`src/rtl/tetris_cmd_sched_if.sv`:
```
// rtl/tetris_cmd_sched_if.sv - engine/input/command bus of the tetris command scheduler
interface tetris_cmd_sched_if;
  // Engine and player side
  logic [3:0]  eng_state;
  logic [15:0] score;
  logic [7:0]  btn_evt;
  logic        bar_req;
  logic        pause;
  // Scheduler side
  logic [3:0]  ctrl;
  logic [9:0]  bar_mask;
  logic [3:0]  level;
  logic        busy;

  modport master (
    output eng_state, score, btn_evt, bar_req, pause,
    input  ctrl, bar_mask, level, busy
  );

  modport slave (
    input  eng_state, score, btn_evt, bar_req, pause,
    output ctrl, bar_mask, level, busy
  );
endinterface

```
`src/rtl/tetris_cmd_sched.sv`:
```
// rtl/tetris_cmd_sched.sv - request latching, arbitration, gravity and garbage-row generation for the tetris engine
module tetris_cmd_sched #(
  parameter logic [31:0] GRAV_BASE = 32'd50_000_000,
  parameter logic [31:0] GRAV_STEP = 32'd4_500_000,
  parameter logic [31:0] GRAV_MIN  = 32'd5_000_000,
  parameter logic [4:0]  BAR_MAX   = 5'd20
) (
  input logic               clk,
  input logic               reset_n,
  tetris_cmd_sched_if.slave bus
);

  // Shared engine-state / command encoding (values >= 12 are engine working states)
  localparam logic [3:0] ST_NONE       = 4'd0;
  localparam logic [3:0] ST_LEFT       = 4'd1;
  localparam logic [3:0] ST_RIGHT      = 4'd2;
  localparam logic [3:0] ST_ROTATE     = 4'd3;
  localparam logic [3:0] ST_ROTATE_REV = 4'd4;
  localparam logic [3:0] ST_DOWN       = 4'd5;
  localparam logic [3:0] ST_DROP       = 4'd6;
  localparam logic [3:0] ST_HOLD       = 4'd7;
  localparam logic [3:0] ST_BAR        = 4'd8;
  localparam logic [3:0] ST_INIT       = 4'd9;
  localparam logic [3:0] ST_WAIT       = 4'd10;
  localparam logic [3:0] ST_END        = 4'd11;

  // Button pulse bit positions
  localparam int B_LEFT       = 0;
  localparam int B_RIGHT      = 1;
  localparam int B_ROTATE     = 2;
  localparam int B_ROTATE_REV = 3;
  localparam int B_DOWN       = 4;
  localparam int B_DROP       = 5;
  localparam int B_HOLD       = 6;
  localparam int B_START      = 7;

  localparam logic [9:0] LFSR_SEED = 10'h2A5;

  typedef enum logic [1:0] {IDLE, READY, ISSUED, BUSY} fsm_t;

  fsm_t        state_q, state_d;
  logic [3:0]  ctrl_q, ctrl_d;
  logic        busy_d;
  logic [9:0]  bar_mask_q;
  logic [3:0]  level_q, level_d;

  // Pending request flags
  logic        drop_q, hold_q, rot_q, rot_rev_q, left_q, right_q, down_q;
  logic [4:0]  bar_cnt_q;
  logic [31:0] grav_cnt_q;
  logic [9:0]  lfsr_q;

  logic        eng_wait, eng_off;
  logic [31:0] grav_dec, grav_period;
  logic        grav_run, grav_tick, down_req;
  logic        can_issue, issue;
  logic [3:0]  sel_cmd;
  logic        iss_drop, iss_hold, iss_rot, iss_rot_rev, iss_left, iss_right, iss_down, iss_bar;
  logic        left_n, right_n;
  logic [9:0]  lfsr_mod, bar_row;
  logic        unused_score;

  assign eng_wait = (bus.eng_state == ST_WAIT);
  assign eng_off  = (bus.eng_state == ST_INIT) || (bus.eng_state == ST_END);

  // Only the BCD hundreds digit drives the level; a non-decimal digit is treated as 9
  assign level_d      = (bus.score[11:8] > 4'd9) ? 4'd9 : bus.score[11:8];
  assign unused_score = ^{bus.score[15:12], bus.score[7:0]};

  // Gravity period shrinks with level and saturates at the floor
  assign grav_dec    = 32'(level_q) * GRAV_STEP;
  assign grav_period = (grav_dec >= GRAV_BASE - GRAV_MIN) ? GRAV_MIN : GRAV_BASE - grav_dec;

  // >= keeps the counter from running past the terminal value when the level rises mid-period
  assign grav_run  = (state_q != IDLE) && !bus.pause;
  assign grav_tick = grav_run && (grav_cnt_q >= grav_period - 32'd1);
  // A tick can be issued in the cycle it occurs, so the DOWN cadence equals the period
  assign down_req  = down_q || grav_tick;

  assign can_issue = (state_q == READY) && eng_wait && !bus.pause;

  // Fixed-priority pick among pending requests
  always_comb begin
    sel_cmd = ST_NONE;
    if (drop_q)                 sel_cmd = ST_DROP;
    else if (hold_q)            sel_cmd = ST_HOLD;
    else if (rot_q)             sel_cmd = ST_ROTATE;
    else if (rot_rev_q)         sel_cmd = ST_ROTATE_REV;
    else if (left_q)            sel_cmd = ST_LEFT;
    else if (right_q)           sel_cmd = ST_RIGHT;
    else if (down_req)          sel_cmd = ST_DOWN;
    else if (bar_cnt_q != 5'd0) sel_cmd = ST_BAR;
  end

  assign issue       = can_issue && (sel_cmd != ST_NONE);
  assign iss_drop    = issue && (sel_cmd == ST_DROP);
  assign iss_hold    = issue && (sel_cmd == ST_HOLD);
  assign iss_rot     = issue && (sel_cmd == ST_ROTATE);
  assign iss_rot_rev = issue && (sel_cmd == ST_ROTATE_REV);
  assign iss_left    = issue && (sel_cmd == ST_LEFT);
  assign iss_right   = issue && (sel_cmd == ST_RIGHT);
  assign iss_down    = issue && (sel_cmd == ST_DOWN);
  assign iss_bar     = issue && (sel_cmd == ST_BAR);

  // Opposite moves cancel each other whenever both would end up pending
  assign left_n  = (left_q  && !iss_left)  || bus.btn_evt[B_LEFT];
  assign right_n = (right_q && !iss_right) || bus.btn_evt[B_RIGHT];

  // Garbage row: all cells filled except one pseudo-random hole
  assign lfsr_mod = lfsr_q % 10'd10;
  assign bar_row  = 10'h3FF & ~(10'd1 << lfsr_mod);

  // Scheduler state register
  always_ff @(posedge clk or negedge reset_n) begin
    if (!reset_n) state_q <= IDLE;
    else          state_q <= state_d;
  end

  // Scheduler next-state logic
  always_comb begin
    state_d = state_q;
    case (state_q)
      IDLE:    if (eng_wait) state_d = READY;
      READY: begin
        if (eng_off)    state_d = IDLE;
        else if (issue) state_d = ISSUED;
      end
      ISSUED:  state_d = BUSY;
      BUSY: begin
        if (eng_wait)     state_d = READY;
        else if (eng_off) state_d = IDLE;
      end
      default: state_d = IDLE;
    endcase
  end

  // Scheduler outputs: next command and the busy indication
  always_comb begin
    ctrl_d = ST_NONE;
    busy_d = 1'b0;
    case (state_q)
      IDLE:         if (bus.btn_evt[B_START]) ctrl_d = ST_DOWN;
      READY:        if (issue) ctrl_d = sel_cmd;
      ISSUED, BUSY: busy_d = 1'b1;
      default:      ;
    endcase
  end

  // Registered command pulse, garbage row and level
  always_ff @(posedge clk or negedge reset_n) begin
    if (!reset_n) begin
      ctrl_q     <= ST_NONE;
      bar_mask_q <= 10'd0;
      level_q    <= 4'd0;
    end else begin
      ctrl_q  <= ctrl_d;
      level_q <= level_d;
      if (iss_bar) bar_mask_q <= bar_row;
    end
  end

  // Sticky request flags: set by pulses, cleared on issue, a new pulse wins over the clear
  always_ff @(posedge clk or negedge reset_n) begin
    if (!reset_n) begin
      drop_q    <= 1'b0;
      hold_q    <= 1'b0;
      rot_q     <= 1'b0;
      rot_rev_q <= 1'b0;
      left_q    <= 1'b0;
      right_q   <= 1'b0;
      down_q    <= 1'b0;
    end else if (state_q == IDLE) begin
      drop_q    <= 1'b0;
      hold_q    <= 1'b0;
      rot_q     <= 1'b0;
      rot_rev_q <= 1'b0;
      left_q    <= 1'b0;
      right_q   <= 1'b0;
      down_q    <= 1'b0;
    end else begin
      drop_q    <= (drop_q    && !iss_drop)    || bus.btn_evt[B_DROP];
      hold_q    <= (hold_q    && !iss_hold)    || bus.btn_evt[B_HOLD];
      rot_q     <= (rot_q     && !iss_rot)     || bus.btn_evt[B_ROTATE];
      rot_rev_q <= (rot_rev_q && !iss_rot_rev) || bus.btn_evt[B_ROTATE_REV];
      left_q    <= left_n  && !right_n;
      right_q   <= right_n && !left_n;
      down_q    <= (down_req  && !iss_down)    || bus.btn_evt[B_DOWN];
    end
  end

  // Pending garbage-row count, saturating
  always_ff @(posedge clk or negedge reset_n) begin
    if (!reset_n) begin
      bar_cnt_q <= 5'd0;
    end else if (state_q == IDLE) begin
      bar_cnt_q <= 5'd0;
    end else if (iss_bar && !bus.bar_req) begin
      bar_cnt_q <= bar_cnt_q - 5'd1;
    end else if (!iss_bar && bus.bar_req && (bar_cnt_q < BAR_MAX)) begin
      bar_cnt_q <= bar_cnt_q + 5'd1;
    end
  end

  // Gravity counter: restarts on any downward move so gravity never doubles up on the player
  always_ff @(posedge clk or negedge reset_n) begin
    if (!reset_n) begin
      grav_cnt_q <= 32'd0;
    end else if (state_q == IDLE) begin
      grav_cnt_q <= 32'd0;
    end else if (iss_down || iss_drop) begin
      grav_cnt_q <= 32'd0;
    end else if (grav_run) begin
      grav_cnt_q <= grav_tick ? 32'd0 : grav_cnt_q + 32'd1;
    end
  end

  // Free-running 10-bit Fibonacci LFSR (taps 10,7) for the hole position
  always_ff @(posedge clk or negedge reset_n) begin
    if (!reset_n) lfsr_q <= LFSR_SEED;
    else          lfsr_q <= {lfsr_q[8:0], lfsr_q[9] ^ lfsr_q[6]};
  end

  assign bus.ctrl     = ctrl_q;
  assign bus.bar_mask = bar_mask_q;
  assign bus.level    = level_q;
  assign bus.busy     = busy_d;

endmodule

```
`src/flat_wrapper.sv`:
```
// flat-port wrapper written by rule: the top's interface ports become plain ports
module tetris_cmd_sched_flat 
#(
  parameter logic [31:0] GRAV_BASE = 32'd50_000_000,
  parameter logic [31:0] GRAV_STEP = 32'd4_500_000,
  parameter logic [31:0] GRAV_MIN  = 32'd5_000_000,
  parameter logic [4:0]  BAR_MAX   = 5'd20
)
  (clk, reset_n, bus_eng_state, bus_score, bus_btn_evt, bus_bar_req, bus_pause, bus_ctrl, bus_bar_mask, bus_level, bus_busy);
  tetris_cmd_sched_if bus_i ();
  input logic clk;
  input logic reset_n;
  input wire logic [$bits(bus_i.eng_state)-1:0] bus_eng_state;
  input wire logic [$bits(bus_i.score)-1:0] bus_score;
  input wire logic [$bits(bus_i.btn_evt)-1:0] bus_btn_evt;
  input wire logic [$bits(bus_i.bar_req)-1:0] bus_bar_req;
  input wire logic [$bits(bus_i.pause)-1:0] bus_pause;
  output wire logic [$bits(bus_i.ctrl)-1:0] bus_ctrl;
  output wire logic [$bits(bus_i.bar_mask)-1:0] bus_bar_mask;
  output wire logic [$bits(bus_i.level)-1:0] bus_level;
  output wire logic [$bits(bus_i.busy)-1:0] bus_busy;
  assign bus_i.eng_state = bus_eng_state;
  assign bus_i.score = bus_score;
  assign bus_i.btn_evt = bus_btn_evt;
  assign bus_i.bar_req = bus_bar_req;
  assign bus_i.pause = bus_pause;
  assign bus_ctrl = bus_i.ctrl;
  assign bus_bar_mask = bus_i.bar_mask;
  assign bus_level = bus_i.level;
  assign bus_busy = bus_i.busy;
  tetris_cmd_sched #(.GRAV_BASE(GRAV_BASE), .GRAV_STEP(GRAV_STEP), .GRAV_MIN(GRAV_MIN), .BAR_MAX(BAR_MAX)) u_core (.clk(clk), .reset_n(reset_n), .bus(bus_i));
endmodule
```
`config.mk`:
```
export PLATFORM = ihp-sg13g2
export DESIGN_NAME = tetris_cmd_sched_flat
export DESIGN_NICKNAME = d
export VERILOG_FILES = /design/src/rtl/tetris_cmd_sched_if.sv /design/src/rtl/tetris_cmd_sched.sv /design/src/flat_wrapper.sv
export SDC_FILE = /design/constraint.sdc
export NUM_CORES = 1
export LEC_CHECK = 0
export BUFFER_PORTS_ARGS = -buffer_cell sg13g2_buf_2
export CAP_MARGIN = 15
export CORE_ASPECT_RATIO = 0.9
export CORE_UTILIZATION = 45
export CTS_BUF_LIST = sg13g2_buf_8 sg13g2_buf_16
export CTS_CLUSTER_SIZE = 5
export DETAILED_ROUTE_END_ITERATION = 16
export HOLD_SLACK_MARGIN = 0.08
export PLACE_DENSITY_LB_ADDON = 0.12
export SETUP_SLACK_MARGIN = 0.1
export SLEW_MARGIN = 20
export SYNTH_ARGS = -nofsm -noshare
export SYNTH_HDL_FRONTEND = slang
export SYNTH_SLANG_ARGS = --single-unit
```
`constraint.sdc`:
```
create_clock -name clk -period 4.5 [get_ports clk]
set_input_delay 0.9 -clock clk [delete_from_list [all_inputs] [get_ports clk]]
set_output_delay 0.9 -clock clk [all_outputs]
set_load 0.03 [all_outputs]
```
==> results of run 1 <==
==> cell usage after synthesis (9+ instances only) <==
library cell / n
nor2b_1: 24
buf_2: 24
a21o_1: 40
or2_1: 17
a221oi_1: 18
nand2_1: 62
nor4_1: 22
inv_1: 41
nor2_1: 75
buf_1: 53
dfrbpq_1: 74
mux2_1: 15
and3_1: 14
a21oi_1: 42
a22oi_1: 25
nand4_1: 13
nor3_1: 45
nand3_1: 34
and2_1: 30
nand2b_1: 24
and4_1: 9
o21ai_1: 110
==> worst min-delay path by stage <==
stage,startpoint,endpoint,cells after the start
after floorplan,u_core.lfsr_q[3]$_DFF_PN0_,u_core.lfsr_q[4]$_DFF_PN0_,0
after global placement,u_core.lfsr_q[3]$_DFF_PN0_,u_core.lfsr_q[4]$_DFF_PN0_,0
after detailed placement,u_core.lfsr_q[3]$_DFF_PN0_,u_core.lfsr_q[4]$_DFF_PN0_,0
after CTS,u_core.lfsr_q[3]$_DFF_PN0_,u_core.lfsr_q[4]$_DFF_PN0_,0
after global routing,u_core.lfsr_q[3]$_DFF_PN0_,u_core.lfsr_q[4]$_DFF_PN0_,0
final,u_core.lfsr_q[3]$_DFF_PN0_,u_core.lfsr_q[4]$_DFF_PN0_,0
==> cell type report <==
cell class | instances | area (µm²)
clock buffer | 17 | 749
clock inverter | 6 | 32.7
fill | 1397 | 11700
inverter | 41 | 223
multi-input combinational | 650 | 6410
sequential | 74 | 3630
timing repair buffer | 105 | 831
==> state kept, by name (all words and copies together), names as in the netlist <==
register             flops
u_core.bar_cnt_q         5
u_core.bus.bar_mask     10
u_core.bus.ctrl          4
u_core.bus.level         4
u_core.down_q            1
u_core.drop_q            1
u_core.grav_cnt_q       32
u_core.hold_q            1
u_core.left_q            1
u_core.lfsr_q           10
u_core.right_q           1
u_core.rot_q             1
u_core.rot_rev_q         1
u_core.state_q           2
==> cell families after synthesis <==
logic type / synth area share
AOI/OAI and AO/OA: 0.222
and+or+nand+nor: 0.325
xor gates and xnor gates: 0.00926
DFF: 0.331
muxes: 0.0283
buffers and inverters: 0.0849
==> metal layers <==
metal / part of all wire / vias to the layer above / track usage
Metal3: 0.46 / 227 / 0.139
Metal5: 0 / - / 0
Metal1: - / 3121 / -
Metal2: 0.49 / 2815 / 0.204
Metal4: 0.046 / 0 / 0.00192
==> power breakdown <==
| part | switching [mW] | internal [mW] | total (mW) |
|---|---|---|---|
| registers | 0.0537 | 0.979 | 1.03 |
| clock network | 0.228 | 0.535 | 0.764 |
| logic | 0.248 | 0.142 | 0.390 |
==> critical path: stages, from the launching register on <==
cell and delay [ns]:
dfrbpq_1 0.25, buf_1 0.15, buf_1 0.18, nand2_1 0.15, o21ai_1 0.12, a221oi_1 0.12
nor4_1 0.36, nand3_1 0.15, a21oi_1 0.22, nor3_1 0.17, o21ai_1 0.25, buf_1 0.23
buf_1 0.25, o21ai_1 0.12, a21o_1 0.13
==> impl_metrics.ini, run 1 <==
[global_routing]
antenna_found_initial = 0
grt_max_degree = 17
grt.total_usage = 0.0847
overflow = 0
grt_first_pass_wirelength_um = 37300
grt_pass1_vias = 6028

[sta]
min_period_over_period = 0.658
max_freq_ghz = 0.338
hold_ws_ns = 0.261
slew_viol_final = 0
final.setup.tns_ns = 0
fanout_violations = 1
worst_pin_slew_ns = 0.585
slew_headroom = 0.767
fin_ws_ns = 1.54
rsz0062_at_grt = false
finalHoldViolCount = 0
skew_ns = 0.0139
min_period_ns = 2.96
setup_violations = 0

[layout]
mostFrequentLayoutCells = o21ai_1 (110), nor2_1 (75), dfrbpq_1 (74), buf_1 (67), nand2_1 (62)
drive_gt1_frac = 0.0672
nNetsFinal = 921
utilization = 0.504
final_cells = 893
n_antenna_cell = 0
final_common_cell = o21ai_1
area_growth_pct = 8.25
final_area_um2 = 11900

[clock_network]
clock-sinks = 74
cts_setup_buffers = 0
root_buffer = buf_8
cts_max_path_buffers = 2
cts_tree = built
clkTransAtPathRegs_ns = 0.03
cts_max_level = 4
clock_latency_ns = 0.30
cts_resized = 0
cts_buffers = 17
ctsHoldBuffers = 0

[drt]
viasPerCell = 6.90
drtPass1Iterations = 5
first_iter_violations = 371
wirelength_um = 23000
wl_per_cell_um = 25.8
route.metal4.wl_um = 1060
drc = 0
ant_nets = 0
wl_metal2_um = 11300
dr_wl_metal3_um = 10700
num_vias = 6163

[power_and_ir_drop]
leakage_nw = 792
power_density_nw_per_um2 = 184
peakVddDrop_mv = 5.23
p_total_mw = 2.19

[floorplan]
die_w_um = 200
fp.dieArea_um2 = 36500
initial_core_util = 0.465
fp.coreArea_um2 = 23600
die_y_um = 183
nWellTaps = 0
io_pins = 51
rows = 38

[placement]
dp_hpwl_um = 17900
gp_congestion = 0.484
placed_cells = 870
io_buffers = 38
dpl_worst_slack_ns = 1.52
dpl_cell_area_um2 = 11100

[run]
timing.max_cap.violations = 0

[min_path]
worstHoldPathType = reg -> reg

[setup_path]
r2r_cells = 14
r2r-start = u_core.bus.level[2]$_DFF_PN0_
end_kind = register
reg2reg_to = u_core.grav_cnt_q[25]$_DFFE_PN0P_
worst-endpoint-arrival_ns = 3.14
cp-startpoint = u_core.bus.level[2]$_DFF_PN0_
worst-setup-path-type = reg -> reg
worst-path-max-fanout = 8
start_kind = register
crit_end = u_core.grav_cnt_q[25]$_DFFE_PN0P_
cp.required_ns = 4.68
timing.reg2reg.setup_slack_ns = 1.54

[yosys]
synth.distinct_cells = 34
post_synth_main_area_contributors = dfrbpq_1 (33%), o21ai_1 (9.1%), nor2_1 (5.0%)
synth_area_um2 = 11000
synthFlopType = dfrbpq_1
ys_ff_latch = 74
syn-num-nets = 880
yosysSeqAreaShare = 0.331
synth_top_area_share = 0.331
postSynthCellCount = 848
synth.largest_area_cell = dfrbpq_1
avgSynthCellArea_um2 = 12.9
yosys_warnings = 1

[outcome]
status = finished, violations left
violations = fanout limit
Note: power is estimated with default switching activity, not from simulation.
==> run 2: changes to the inputs <==
- clock period: 4.5 -> 2.78 ns (I/O delays scaled with it)
==> run 2 against run 1 <==
Effect of this change: the run still ends with fanout limit unresolved; sequential power grew 63%; routed wire length grew 2.8%; power grew 63%; clock power up 62%; die area did not move; critical path type unchanged.
==> impl_metrics.ini, run 2 (same netlist as run 1, synthesis figures left out) <==
[setup_path]
end_kind = register
worst-setup-path-type = reg -> reg
timing.reg2reg.setup_slack_ns = 0.29
r2r-start = u_core.bus.level[1]$_DFF_PN0_
crit_end = u_core.grav_cnt_q[25]$_DFFE_PN0P_
reg2reg_to = u_core.grav_cnt_q[25]$_DFFE_PN0P_
r2r_cells = 13
worst-path-max-fanout = 8
start_kind = register
cp.required_ns = 2.96
worst-endpoint-arrival_ns = 2.66
cp-startpoint = u_core.bus.level[1]$_DFF_PN0_

[sta]
final.setup.tns_ns = 0
rsz0062_at_grt = false
setup_violations = 0
skew_ns = 0.0151
fanout_violations = 1
fin_ws_ns = 0.293
max_freq_ghz = 0.402
min_period_ns = 2.49
finalHoldViolCount = 0
slew_headroom = 0.831
min_period_over_period = 0.895
worst_pin_slew_ns = 0.423
slew_viol_final = 0

[clock_network]
clock_latency_ns = 0.30
ctsHoldBuffers = 0
cts_max_path_buffers = 2
clock-sinks = 74
root_buffer = buf_8
clkTransAtPathRegs_ns = 0.03
cts_buffers = 17
cts_tree = built
cts_max_level = 4

[outcome]
violations = fanout limit
status = finished, violations left

[drt]
wirelength_um = 23700
drc = 0
wl_per_cell_um = 26.2
ant_nets = 0
drtPass1Iterations = 4
num_vias = 6251
viasPerCell = 6.92
first_iter_violations = 421

[placement]
gp_congestion = 0.503
dpl_worst_slack_ns = 0.258
dp_hpwl_um = 18600
placed_cells = 879
io_buffers = 38

[min_path]
min_from = u_core.lfsr_q[3]$_DFF_PN0_
worstHoldPathType = reg -> reg

[floorplan]
io_pins = 51
fp.coreArea_um2 = 23600
initial_core_util = 0.465
die_y_um = 183
fp.dieArea_um2 = 36500
die_w_um = 200
rows = 38
nWellTaps = 0

[global_routing]
grt_pass1_vias = 6096
grt.total_usage = 0.0879
antenna_found_initial = 0
grt_first_pass_wirelength_um = 38500
overflow = 0
grt_max_degree = 17

[power_and_ir_drop]
power_density_nw_per_um2 = 297
peakVddDrop_mv = 2.50
p_total_mw = 3.56
leakage_nw = 780

[layout]
regMostFlops = u_core.grav_cnt_q
drive_gt1_frac = 0.0709
seq_area_um2 = 3630
final_cells = 903
largest_reg_flops = 32
final_common_cell = o21ai_1
multiInputGateArea_um2 = 6440
n_antenna_cell = 0
fillers = 1423
mostFrequentLayoutCells = o21ai_1 (110), buf_1 (76), nor2_1 (75), dfrbpq_1 (74), nand2_1 (62)
area_growth_pct = 9.20
nNetsFinal = 931

[run]
timing.max_cap.violations = 0
==> run 2: cell count changes in the layout (fill, tap and decap cells not counted), sizes merged <==
cell,previous run,this run
buf,122,132
==> run 2: worst min-delay path by stage <==
| stage | depth (start not counted) | end | slack, ns |
|---|---|---|---|
| after detailed placement | 0 | u_core.lfsr_q[4]$_DFF_PN0_ | 0.26 |
| after global placement | 0 | u_core.lfsr_q[4]$_DFF_PN0_ | 0.26 |
| final | 0 | u_core.lfsr_q[4]$_DFF_PN0_ | 0.26 |
| after floorplan | 0 | u_core.lfsr_q[4]$_DFF_PN0_ | 0.23 |
| after global routing | 0 | u_core.lfsr_q[4]$_DFF_PN0_ | 0.28 |
| after CTS | 0 | u_core.lfsr_q[4]$_DFF_PN0_ | 0.27 |
==> run 2: layout make-up <==
class,count,area share
clock buffer,17,0.0626
clock inverter,6,0.00273
multi-input combinational,650,0.537
inverter,41,0.0186
timing repair buffer,115,0.0760
sequential,74,0.303
==> run 2: timing repair <==
action                     CTS  global route
setup endpoints to repair    0            24
hold endpoints to repair     0             0
gates resized for setup      0             3
setup buffers                0             1
==> run 2: per-layer routing <==
metal | vias up | global-route usage | wire length, µm
Metal2 | 2900 | 0.210 | 11700
Metal3 | 204 | 0.145 | 10900
Metal1 | 3147 | - | -
Metal5 | - | 0 | 0
Metal4 | 0 | 0.00192 | 1080
==> run 2: power breakdown <==
part	total [mW]	internal [mW]	switching, mW
clock	1.24	0.867	0.370
combinational	0.648	0.234	0.413
sequential	1.68	1.58	0.0914
==> run 2: critical path, stage by stage (launching register included) <==
cell and delay, ns:
dfrbpq_1 0.20, buf_1 0.14, buf_1 0.17, nor2_1 0.21, a21oi_1 0.19, or2_1 0.15, a22oi_1 0.15, nand3b_1 0.17
a21oi_2 0.15, nor3_2 0.10, o21ai_1 0.25, buf_1 0.27, o21ai_1 0.11, a21o_1 0.12
==> run 2: per-stage QoR <==
step	hold WS, ns	utilization	instance area, µm²
3_3_place_gp	0.257	0.473	11200
6_report	0.263	0.508	12000
2_1_floorplan	0.230	-	11000
3_5_place_dp	0.259	0.473	11200
5_1_grt	0.281	0.508	12000
4_1_cts	0.269	0.507	11900
